<file path="src/rtl/csa_stream_accumulator_if.sv">
`default_nettype none
// ============================================================================
//  Module      : csa_stream_accumulator_if
//  Description : Operand stream in, resolved-sum stream out, for the
//                carry-save stream accumulator.
//  Revision    : 1.0  initial release
// ============================================================================
interface csa_stream_accumulator_if #(
  parameter int WIDTH   = 4,
  parameter int MAX_OPS = 16
);
  localparam int CNT_W = $clog2(MAX_OPS) + 1;
  localparam int ACC_W = WIDTH + $clog2(MAX_OPS);

  logic             in_valid;
  logic             in_ready;
  logic [WIDTH-1:0] in_data;
  logic             in_last;
  logic             out_valid;
  logic             out_ready;
  logic [ACC_W-1:0] out_sum;
  logic [CNT_W-1:0] out_count;
  logic             out_ovf;

  modport master (
    output in_valid, in_data, in_last, out_ready,
    input  in_ready, out_valid, out_sum, out_count, out_ovf
  );

  modport slave (
    input  in_valid, in_data, in_last, out_ready,
    output in_ready, out_valid, out_sum, out_count, out_ovf
  );
endinterface
`default_nettype wire

</file>
<file path="src/rtl/csa_stream_accumulator.sv">
`default_nettype none
// ============================================================================
//  Module      : csa_stream_accumulator
//  Description : Multi-operand carry-save accumulator; one carry-propagate
//                add per group, result offered on a valid/ready output.
//  Revision    : 1.0  initial release
// ============================================================================
module csa_stream_accumulator #(
  parameter int WIDTH   = 4,
  parameter int MAX_OPS = 16
) (
  input  wire logic               clk,
  input  wire logic               rst_n,
  csa_stream_accumulator_if.slave bus
);

  localparam int CNT_W = $clog2(MAX_OPS) + 1;
  localparam int ACC_W = WIDTH + $clog2(MAX_OPS);
  localparam int PAD_W = ACC_W - WIDTH;
  localparam logic [CNT_W-1:0] c_max_cnt = CNT_W'(MAX_OPS);
  localparam logic [CNT_W-1:0] c_one     = CNT_W'(1);

  typedef enum logic [1:0] {
    ST_ACC = 2'd0,
    ST_RES = 2'd1,
    ST_OUT = 2'd2
  } state_t;

  state_t           r_state;
  state_t           w_state_nxt;

  logic [ACC_W-1:0] r_s;
  logic [ACC_W-1:0] r_c;
  logic [CNT_W-1:0] r_cnt;
  logic             r_ovf;
  logic [ACC_W-1:0] w_s_nxt;
  logic [ACC_W-1:0] w_c_nxt;
  logic [CNT_W-1:0] w_cnt_nxt;
  logic             w_ovf_nxt;

  logic             r_out_valid;
  logic [ACC_W-1:0] r_out_sum;
  logic [CNT_W-1:0] r_out_count;
  logic             r_out_ovf;
  logic             w_out_valid_nxt;
  logic [ACC_W-1:0] w_out_sum_nxt;
  logic [CNT_W-1:0] w_out_count_nxt;
  logic             w_out_ovf_nxt;

  logic [ACC_W-1:0] w_x;
  logic [ACC_W-1:0] w_csa_s;
  logic [ACC_W-1:0] w_csa_c;
  logic             w_in_ready;
  logic             w_accept;
  logic             w_full;

  // 3:2 compression of the redundant pair with the new operand; the carry
  // word shifts up one place and its top bit falls off (sum never needs it).
  assign w_x      = {{PAD_W{1'b0}}, bus.in_data};
  assign w_csa_s  = r_s ^ r_c ^ w_x;
  assign w_csa_c  = ((r_s & r_c) | (r_s & w_x) | (r_c & w_x)) << 1;

  assign w_in_ready = (r_state == ST_ACC);
  assign w_accept   = bus.in_valid & w_in_ready;
  assign w_full     = (r_cnt == c_max_cnt);

  always_comb begin
    w_state_nxt     = r_state;
    w_s_nxt         = r_s;
    w_c_nxt         = r_c;
    w_cnt_nxt       = r_cnt;
    w_ovf_nxt       = r_ovf;
    w_out_valid_nxt = r_out_valid;
    w_out_sum_nxt   = r_out_sum;
    w_out_count_nxt = r_out_count;
    w_out_ovf_nxt   = r_out_ovf;

    case (r_state)
      ST_ACC: begin
        if (w_accept) begin
          if (w_full) begin
            w_ovf_nxt = 1'b1;
          end else begin
            w_s_nxt   = w_csa_s;
            w_c_nxt   = w_csa_c;
            w_cnt_nxt = r_cnt + c_one;
          end
          // A dropped beat still closes the group when it carries last.
          if (bus.in_last) begin
            w_state_nxt = ST_RES;
          end
        end
      end

      ST_RES: begin
        w_out_sum_nxt   = r_s + r_c;
        w_out_count_nxt = r_cnt;
        w_out_ovf_nxt   = r_ovf;
        w_out_valid_nxt = 1'b1;
        w_state_nxt     = ST_OUT;
      end

      ST_OUT: begin
        if (r_out_valid && bus.out_ready) begin
          w_out_valid_nxt = 1'b0;
          w_s_nxt         = '0;
          w_c_nxt         = '0;
          w_cnt_nxt       = '0;
          w_ovf_nxt       = 1'b0;
          w_state_nxt     = ST_ACC;
        end
      end

      default: begin
        w_state_nxt = ST_ACC;
      end
    endcase
  end

  always_ff @(posedge clk or negedge rst_n) begin
    if (!rst_n) begin
      r_state     <= ST_ACC;
      r_s         <= '0;
      r_c         <= '0;
      r_cnt       <= '0;
      r_ovf       <= 1'b0;
      r_out_valid <= 1'b0;
      r_out_sum   <= '0;
      r_out_count <= '0;
      r_out_ovf   <= 1'b0;
    end else begin
      r_state     <= w_state_nxt;
      r_s         <= w_s_nxt;
      r_c         <= w_c_nxt;
      r_cnt       <= w_cnt_nxt;
      r_ovf       <= w_ovf_nxt;
      r_out_valid <= w_out_valid_nxt;
      r_out_sum   <= w_out_sum_nxt;
      r_out_count <= w_out_count_nxt;
      r_out_ovf   <= w_out_ovf_nxt;
    end
  end

  assign bus.in_ready  = w_in_ready;
  assign bus.out_valid = r_out_valid;
  assign bus.out_sum   = r_out_sum;
  assign bus.out_count = r_out_count;
  assign bus.out_ovf   = r_out_ovf;

endmodule
`default_nettype wire
</file>
<file path="src/flat_wrapper.sv">
// flat-port wrapper written by rule: the top's interface ports become plain ports
module csa_stream_accumulator_flat 
#(
  parameter int WIDTH   = 4,
  parameter int MAX_OPS = 16
)
  (clk, rst_n, bus_in_valid, bus_in_data, bus_in_last, bus_out_ready, bus_in_ready, bus_out_valid, bus_out_sum, bus_out_count, bus_out_ovf);
  csa_stream_accumulator_if #(.WIDTH(WIDTH), .MAX_OPS(MAX_OPS)) bus_i ();
  input  wire logic clk;
  input  wire logic rst_n;
  input wire logic [$bits(bus_i.in_valid)-1:0] bus_in_valid;
  input wire logic [$bits(bus_i.in_data)-1:0] bus_in_data;
  input wire logic [$bits(bus_i.in_last)-1:0] bus_in_last;
  input wire logic [$bits(bus_i.out_ready)-1:0] bus_out_ready;
  output wire logic [$bits(bus_i.in_ready)-1:0] bus_in_ready;
  output wire logic [$bits(bus_i.out_valid)-1:0] bus_out_valid;
  output wire logic [$bits(bus_i.out_sum)-1:0] bus_out_sum;
  output wire logic [$bits(bus_i.out_count)-1:0] bus_out_count;
  output wire logic [$bits(bus_i.out_ovf)-1:0] bus_out_ovf;
  assign bus_i.in_valid = bus_in_valid;
  assign bus_i.in_data = bus_in_data;
  assign bus_i.in_last = bus_in_last;
  assign bus_i.out_ready = bus_out_ready;
  assign bus_in_ready = bus_i.in_ready;
  assign bus_out_valid = bus_i.out_valid;
  assign bus_out_sum = bus_i.out_sum;
  assign bus_out_count = bus_i.out_count;
  assign bus_out_ovf = bus_i.out_ovf;
  csa_stream_accumulator #(.WIDTH(WIDTH), .MAX_OPS(MAX_OPS)) u_core (.clk(clk), .rst_n(rst_n), .bus(bus_i));
endmodule
</file>
<file path="config.mk">
export PLATFORM = ihp-sg13g2
export DESIGN_NAME = csa_stream_accumulator_flat
export DESIGN_NICKNAME = d
export VERILOG_FILES = /design/src/rtl/csa_stream_accumulator_if.sv /design/src/rtl/csa_stream_accumulator.sv /design/src/flat_wrapper.sv
export SDC_FILE = /design/constraint.sdc
export NUM_CORES = 1
export LEC_CHECK = 0
export ABC_CLOCK_PERIOD_IN_PS = 1700
export BUFFER_PORTS_ARGS = -buffer_cell sg13g2_buf_2
export CORE_MARGIN = 24
export CORE_UTILIZATION = 59
export CTS_BUF_LIST = sg13g2_buf_2 sg13g2_buf_4 sg13g2_buf_8
export DETAILED_ROUTE_END_ITERATION = 8
export HOLD_SLACK_MARGIN = 0.08
export PLACE_DENSITY = 0.83
export SYNTH_ARGS = -nofsm -noshare
export SYNTH_HDL_FRONTEND = slang
export SYNTH_SLANG_ARGS = --single-unit
</file>
<file path="constraint.sdc">
create_clock -name clk -period 1.7 [get_ports clk]
set_clock_uncertainty 0.15 [all_clocks]
set_input_delay 0.34 -clock clk [delete_from_list [all_inputs] [get_ports clk]]
set_output_delay 0.34 -clock clk [all_outputs]
set_load 0.005 [all_outputs]
</file>
==> summary.txt, run 1 <==
Max cap viols = 0
Highest clock rate = 667 MHz
Register area = 1860 um2
Root buf cell = buf_4
Req. time, crit path = 1.64 ns
Initial antenna violation count = 0
Port Buf Inserts = 24
Syn Nets = 216
Nets = 259
CTS Buffer Depth = 2
DRC = 0
Clk Latency, worst-skew pair = 0.22 ns
Vias = 1581
Final worst path period need = 1.50 ns
Synth top area share = 50.1%
Number of library cell types mapped by synthesis = 30
Total track usage = 5.24%
Finished Cell Area = 4000 um2
Synth-to-layout area growth = 7.71%
Slew @ Worst Pin = 0.425 ns
FP Rows = 20
Fraction of layout instances using a drive strength above 1 = 15.2%
WP data arrival = 1.44 ns
Final Cycle Share = 88.2%
Core Region = 5990 um2
Ports = 25
Ys flop type = dfrbpq_1
Multi-input gate area = 1600 um2
Pin count of the biggest net entering global routing = 9
Clock transition at path regs = 0.04 ns
Highest fanout seen on the critical path = 8
R2r setup slk = 0.20 ns
Static Leak = 148 nW
Final Routed Wirelength = 5770 um
Drt first pass iters = 4
#FFs+latches synth = 38
CTS Sinks = 38
Avg Cell Area, Syn = 18.0 um2
Post-CTS setup buffer count = 0
Final std cells w/o fill = 250
Number of global-route vias before repair = 1567
Setup TNS = 0 ns
# Taps = 0
Pwr Total = 3.29 mW
TritonCTS clock tree = done
Initial core utilization = 62.1%
Slew HR = 83.1%
Sequential area share after synthesis = 50.1%
Yosys warnings = 1
Most frequent cell after synthesis = dfrbpq_1
Vias/cell = 6.32
Final Max Slew Viols = 0
Max VDD drop = 5.27 mV
Pwr/cell area = 821 nW/um2
CTS Buf Count = 9
Die Span Y = 127 um
Placed Cells incl. Taps = 239
List of most frequent post-synthesis cells = dfrbpq_1 (38), nand2_1 (23), o21ai_1 (23)
RSZ-0062 raised after global routing = no
Top post-synthesis cells by area = dfrbpq_1 (50%), o21ai_1 (5.6%), mux2_1 (4.9%)
Final hold violation count = 0
# setup viols final = 0
Post-CTS Hold Buffers = 0
Gate count after technology mapping = 207
Resized cells post-CTS = 0
Die Wd = 127 um
Die area = 16200 um2
H-tree lvl count = 3
Max-fanout violation count = 0
Worst Setup Start Kind = flop
Final HPWL DP = 4450 um
Placer Congestion = 0.493
Avg WL per Cell = 23.1 um
First-pass GRT wire length = 9480 um
Grt ovf = 0
Cell Area, Synth = 3720 um2
CP Capture Type = flop
Cell Area, Placed = 3860 um2
Kind of critical path = reg -> reg
N_diodes = 0
Status = finished, final reports clean
Routed Antenna Nets = 0
Filler Cell Count = 287
DRT iter0 DRCs = 94
Hold WC Path Type = in -> reg
Leading area contributor after synthesis = dfrbpq_1
## final timing paths
| path | startpoint | to | cells after the start |
|---|---|---|---|
| max | u_core.r_c[3]$_DFFE_PN0P_ | u_core.bus.out_sum[6]$_DFFE_PN0P_ | 6 |
| min | bus_in_last | u_core.r_state[0]$_DFFE_PN0P_ | 2 |
| max reg2reg | u_core.r_c[3]$_DFFE_PN0P_ | u_core.bus.out_sum[6]$_DFFE_PN0P_ | 6 |
| min reg2reg | u_core.bus.out_sum[3]$_DFFE_PN0P_ | u_core.bus.out_sum[3]$_DFFE_PN0P_ | 2 |
| max in group asynchronous | rst_n | u_core.r_c[3]$_DFFE_PN0P_ | 2 |
| min in group asynchronous | rst_n | u_core.bus.out_valid$_DFFE_PN0P_ | 1 |
## power breakdown
group	switching, mW	internal (mW)
registers	0.223	1.70
logic	0.478	0.498
clock network	0.194	0.197
total	0.896	2.39
## state kept, by name, indices dropped and copies added (netlist names)
name and cells:
u_core.r_cnt 5, u_core.r_c 7, u_core.r_s 8, u_core.bus.out_sum 8
u_core.bus.out_count 5, u_core.bus.out_ovf 1, u_core.r_ovf 1, u_core.bus.out_valid 1
u_core.r_state 2
## critical path, cell delays in order (launching register included)
cell and delay, ns:
dfrbpq_1 0.25, nand3_1 0.08, nand4_1 0.28, nor4_1 0.25
nor4_1 0.14, xnor2_1 0.12, o21ai_1 0.09
## placed cells by master (no fill, tap or decap), types with 2 or more instances in the layout
master,Yosys,final
a21oi_1,5,5
nand2_1,23,23
a21o_1,9,9
or2_1,2,2
nand2b_1,5,5
buf_1,1,19
o21ai_1,23,23
xor2_1,8,8
nor3_1,8,8
inv_1,7,9
nor2_1,10,10
nor4_1,5,5
buf_4,2,9
nor2b_1,3,3
buf_2,2,25
and2_1,2,2
nand4_1,10,10
mux2_1,10,10
xnor2_1,12,12
nand3_1,7,7
dfrbpq_1,38,38
## stage by stage
stage	utilization [%]	hold slack [ns]	worst slack, ns
6_report	66.9	0.127	0.201
3_3_place_gp	64.5	0.120	0.238
2_1_floorplan	-	0.120	0.410
5_1_grt	66.9	0.108	0.0633
4_1_cts	66.9	0.117	0.208
3_5_place_dp	64.5	0.125	0.215
## layout make-up
| class | count | share of cell area [%] |
|---|---|---|
| Sequential cell | 38 | 46.5 |
| Multi-Input combinational cell | 150 | 39.9 |
| Timing Repair Buffer | 44 | 9.11 |
| Clock buffer | 9 | 3.26 |
| Inverter | 7 | 0.952 |
| Clock inverter | 2 | 0.272 |
## cell families after synthesis
kind of cell	count (synthesis)	synth area share, %
buffers and inverters	19	6.93
flip-flops	38	50.1
AO/OA/AOI/OAI	40	11.0
XOR/XNOR	20	7.81
AND/OR/NAND/NOR	79	18.8
multiplexers	11	5.42
## metal layers
layer / up-vias / part of all wire [%] / wire length, um / global-route usage (%)
Metal2: 689 / 53 / 3050 / 13.9
Metal5: - / 0 / 0 / 0
Metal3: 56 / 42 / 2440 / 7.63
Metal1: 836 / - / - / -
Metal4: 0 / 4.9 / 282 / 0.145
Note: power is estimated with default switching activity, not from simulation.
==> inputs of run 2 (changes only) <==
- ABC_CLOCK_PERIOD_IN_PS: 1700 -> 1600
- clock period: 1.7 -> 1.6 ns (I/O delays scaled with it)
==> summary.txt, run 2 (synthesis gave the netlist of run 1 again) <==
Max cap viols = 0
Max-fanout violation count = 0
CTS Sinks = 38
Vias = 1571
Initial antenna violation count = 0
Cell Area, Placed = 3870 um2
Number of global-route vias before repair = 1519
Final Max Slew Viols = 0
Pin count of the biggest net entering global routing = 9
WP data arrival = 1.41 ns
Slew @ Worst Pin = 0.321 ns
Routed Antenna Nets = 0
Post-CTS setup buffer count = 0
Fraction of layout instances using a drive strength above 1 = 15.9%
Setup TNS = 0 ns
Kind of critical path = reg -> reg
Initial core utilization = 62.1%
Most frequent cells in the layout = dfrbpq_1 (38), buf_2 (26), nand2_1 (23), o21ai_1 (23), buf_1 (19)
Status = finished, final reports clean
Worst Setup Start Kind = flop
Total track usage = 5.27%
Avg WL per Cell = 23.5 um
Req. time, crit path = 1.55 ns
Static Leak = 143 nW
First-pass GRT wire length = 9300 um
Finished Cell Area = 4040 um2
FP Rows = 20
Drt first pass iters = 4
RSZ-0062 raised after global routing = no
Final worst path period need = 1.46 ns
Vias/cell = 6.23
Core Region = 5990 um2
Highest clock rate = 684 MHz
TritonCTS clock tree = done
Die area = 16200 um2
Ports = 25
Placer Congestion = 0.493
Port Buf Inserts = 24
CTS Buf Count = 9
Grt ovf = 0
DRT iter0 DRCs = 117
Final HPWL DP = 4480 um
Synth-to-layout area growth = 8.69%
Final Routed Wirelength = 5930 um
# setup viols final = 0
Commonest non-fill, non-tap cell in the layout = dfrbpq_1
Die Wd = 127 um
Pwr/cell area = 867 nW/um2
Die Span Y = 127 um
Metal3 routed WL = 2470 um
Pwr Total = 3.51 mW
CP Capture Type = flop
Final Cycle Share = 91.4%
Highest fanout seen on the critical path = 8
Clk Latency, worst-skew pair = 0.23 ns
Clock transition at path regs = 0.04 ns
DRC = 0
N_diodes = 0
Hold WC Path Type = in -> reg
WL Metal4 = 205 um
Nets = 261
# Taps = 0
Final hold violation count = 0
Max VDD drop = 3.68 mV
Slew HR = 87.2%
Wl on Metal2 = 3250 um
H-tree lvl count = 3
CTS Buffer Depth = 2
Root buf cell = buf_4
[run 2: what timing repair did]
action                                  4_1_cts  5_1_grt
endpoints found under the hold margin         0        1
endpoints found under the setup margin        0        1
resized for setup                             0        1
hold buffers                                  0        1
[run 2: path summary, 6_finish.rpt]
kind | slack [ns] | end | from | depth (start not counted)
min | 0.11 | u_core.r_state[0]$_DFFE_PN0P_ | bus_in_valid | 2
max in group asynchronous | 0.77 | u_core.bus.out_sum[7]$_DFFE_PN0P_ | rst_n | 3
max reg2reg | 0.14 | u_core.bus.out_sum[6]$_DFFE_PN0P_ | u_core.r_c[3]$_DFFE_PN0P_ | 6
min in group asynchronous | 0.19 | u_core.bus.out_valid$_DFFE_PN0P_ | rst_n | 1
max | 0.14 | u_core.bus.out_sum[6]$_DFFE_PN0P_ | u_core.r_c[3]$_DFFE_PN0P_ | 6
min reg2reg | 0.13 | u_core.bus.out_sum[5]$_DFFE_PN0P_ | u_core.bus.out_sum[5]$_DFFE_PN0P_ | 2
[run 2: power by group]
group,internal [mW],switching (mW)
Combinational,0.533,0.513
Sequential,1.80,0.230
Clock,0.210,0.219
[run 2: critical path, stage by stage, from the launching register on]
cell and delay [ns]:
dfrbpq_1 0.25, nand3_1 0.08, nand4_1 0.27, nor4_1 0.25, nor4_2 0.12, xnor2_1 0.11, o21ai_1 0.09
[run 2: routing by layer]
layer | up-vias | global-route usage [%] | share of wire (%)
Metal5 | - | 0 | 0
Metal3 | 39 | 8.27 | 42
Metal2 | 699 | 13.3 | 55
Metal4 | 0 | 0.0873 | 3.5
Metal1 | 833 | - | -
[run 2: layout make-up]
| cell class | instances | area, um2 |
|---|---|---|
| clock buffer | 9 | 131 |
| inverter | 7 | 38.1 |
| fill | 294 | 1950 |
| timing repair buffer | 46 | 390 |
| multi-input combinational | 150 | 1610 |
| clock inverter | 2 | 10.9 |
| sequential | 38 | 1860 |
[run 2: through the flow]
stage               cells  util [%]  hold WS, ns  setup WS, ns
floorplan             207         -        0.120         0.310
global placement      240      64.7        0.120         0.117
detailed placement    240      64.7        0.126        0.0834
CTS                   251      67.0       0.0911        0.0600
global route          252      67.5       0.0906       0.00197
finish                252      67.5        0.106         0.138
==> inputs of run 3 (changes only) <==
- CTS_CLUSTER_DIAMETER: unset -> 100
- GPL_TIMING_DRIVEN: unset -> 0
==> summary.txt, run 3 (synthesis gave the netlist of run 1 again) <==
Routed Antenna Nets = 0
Placed Cells incl. Taps = 248
Placer Congestion = 0.493
Vias/cell = 6.10
Top Metal Used = Metal4
Highest fanout seen on the critical path = 8
FP Rows = 20
Pwr/cell area = 875 nW/um2
Final Util = 71.8%
CTS Sinks = 38
Vias = 1610
CP Cell Sequence = buf_4 -> buf_1 -> nand2b_1 -> a21o_1 -> a21oi_2 -> buf_2 -> buf_2 -> nand4_1 -> o21ai_1
Final HPWL DP = 4930 um
H-tree lvl count = 3
Initial core utilization = 62.1%
Avg WL per Cell = 24.9 um
Final Cycle Share = 93.1%
Net Sw Power = 1.03 mW
Kind of critical path = reg -> reg
Die Span Y = 127 um
Sequential Power Share = 52.6%
CP max stage delay = 0.18 ns
N_diodes = 0
Synth-to-layout area growth = 15.7%
Nets = 273
Clk Latency, worst-skew pair = 0.22 ns
DRC = 0
Final std cells w/o fill = 264
CTS Buffer Depth = 2
Slew HR = 85.6%
Core Region = 5990 um2
Grt ovf = 0
Max-fanout violation count = 0
First-pass GRT wire length = 10400 um
Clock transition at path regs = 0.04 ns
Metal3 routed WL = 2790 um
Ports = 25
Hold slack = 0.106 ns
WP data arrival = 1.42 ns
CP Capture Type = flop
Switching Fraction = 27.3%
Filler Cell Count = 276
Hold WC Path Type = in -> reg
Total track usage = 5.79%
CTS Buf Count = 9
Most used cell, CP = buf_2
Root buf cell = buf_4
Final Routed Wirelength = 6590 um
# Taps = 0
Static Leak = 133 nW
Die area = 16200 um2
Initial antenna violation count = 0
DRT iter0 DRCs = 126
DP Worst Slack = -0.0739 ns
CP max stage cell = nand4_1
Final worst slack = 0.111 ns
Max VDD drop = 8.54 mV
Most frequent cells in the layout = dfrbpq_1 (38), buf_2 (31), nand2_1 (23), o21ai_1 (23), buf_1 (15)
RSZ-0062 raised after global routing = no
Fraction of layout instances using a drive strength above 1 = 22.3%
Number of global-route vias before repair = 1644
Final worst path period need = 1.49 ns
Req. time, crit path = 1.54 ns
Wl on Metal2 = 3590 um
Int Pwr = 2.74 mW
Setup TNS = 0 ns
# setup viols final = 0
Slew @ Worst Pin = 0.361 ns
Pin count of the biggest net entering global routing = 9
Port Buf Inserts = 24
Status = finished, final reports clean
Worst Setup Start Kind = flop
Cell Area, Placed = 4060 um2
Final hold violation count = 0
Pwr Total = 3.76 mW
Max cap viols = 0
Post-CTS Hold Buffers = 0
Die Wd = 127 um
Highest clock rate = 671 MHz
Finished Cell Area = 4300 um2
Gate power share = 36.3%
Final Max Slew Viols = 0
WL Metal4 = 200 um
Commonest non-fill, non-tap cell in the layout = dfrbpq_1
Clk network pwr share = 11.1%
TritonCTS clock tree = done
Drt first pass iters = 4
-- run 3: layout make-up --
class | instances | area (um2) | area share [%]
flip-flops and latches | 38 | 1860 | 43.3
clock inverters | 2 | 10.9 | 0.253
inverters | 7 | 38.1 | 0.886
clock buffers | 9 | 131 | 3.04
plain buffers | 12 | 220 | 5.11
multi-input cells | 150 | 1630 | 37.9
repair buffers | 46 | 408 | 9.49
-- run 3: final timing paths --
path	startpoint	to	slack (ns)	depth (start not counted)
max	u_core.r_state[1]$_DFFE_PN0P_	u_core.r_c[1]$_DFFE_PN0P_	0.11	9
min reg2reg	u_core.bus.out_sum[2]$_DFFE_PN0P_	u_core.bus.out_sum[2]$_DFFE_PN0P_	0.13	2
max in group asynchronous	rst_n	u_core.r_s[7]$_DFFE_PN0P_	0.68	3
min in group asynchronous	rst_n	u_core.r_state[0]$_DFFE_PN0P_	0.30	2
max reg2reg	u_core.r_state[1]$_DFFE_PN0P_	u_core.r_c[1]$_DFFE_PN0P_	0.11	9
min	bus_in_last	u_core.r_state[0]$_DFFE_PN0P_	0.11	2
-- run 3: power groups by stage --
stage	Sequential, mW	Clock, mW	Combinational (mW)
after floorplan	1.96	0	0.917
after global placement	1.98	0	1.20
after detailed placement	2.00	0	1.29
after CTS	1.98	0.425	1.31
after global routing	2.02	0.461	1.49
final	1.98	0.417	1.37
-- run 3: layer usage --
layer / track usage, % / vias to the layer above
Metal1: - / 859
Metal2: 15.6 / 726
Metal3: 8.41 / 25
Metal4: 0 / 0
Metal5: 0 / -
-- run 3: what timing repair did --
| action | in CTS | in global routing |
|---|---|---|
| pin swaps | 1 | 5 |
| resized for setup | 1 | 11 |
| setup buffers | 2 | 3 |
| endpoints found under the setup margin | 2 | 15 |
-- run 3: worst max-delay path: cells and delay by family, from the launching register on --
family	cells	cell delay [ns]
buffers and inverters	4	0.45
AO/OA/AOI/OAI	3	0.29
AND/OR/NAND/NOR	2	0.29
flip-flops	1	0.17
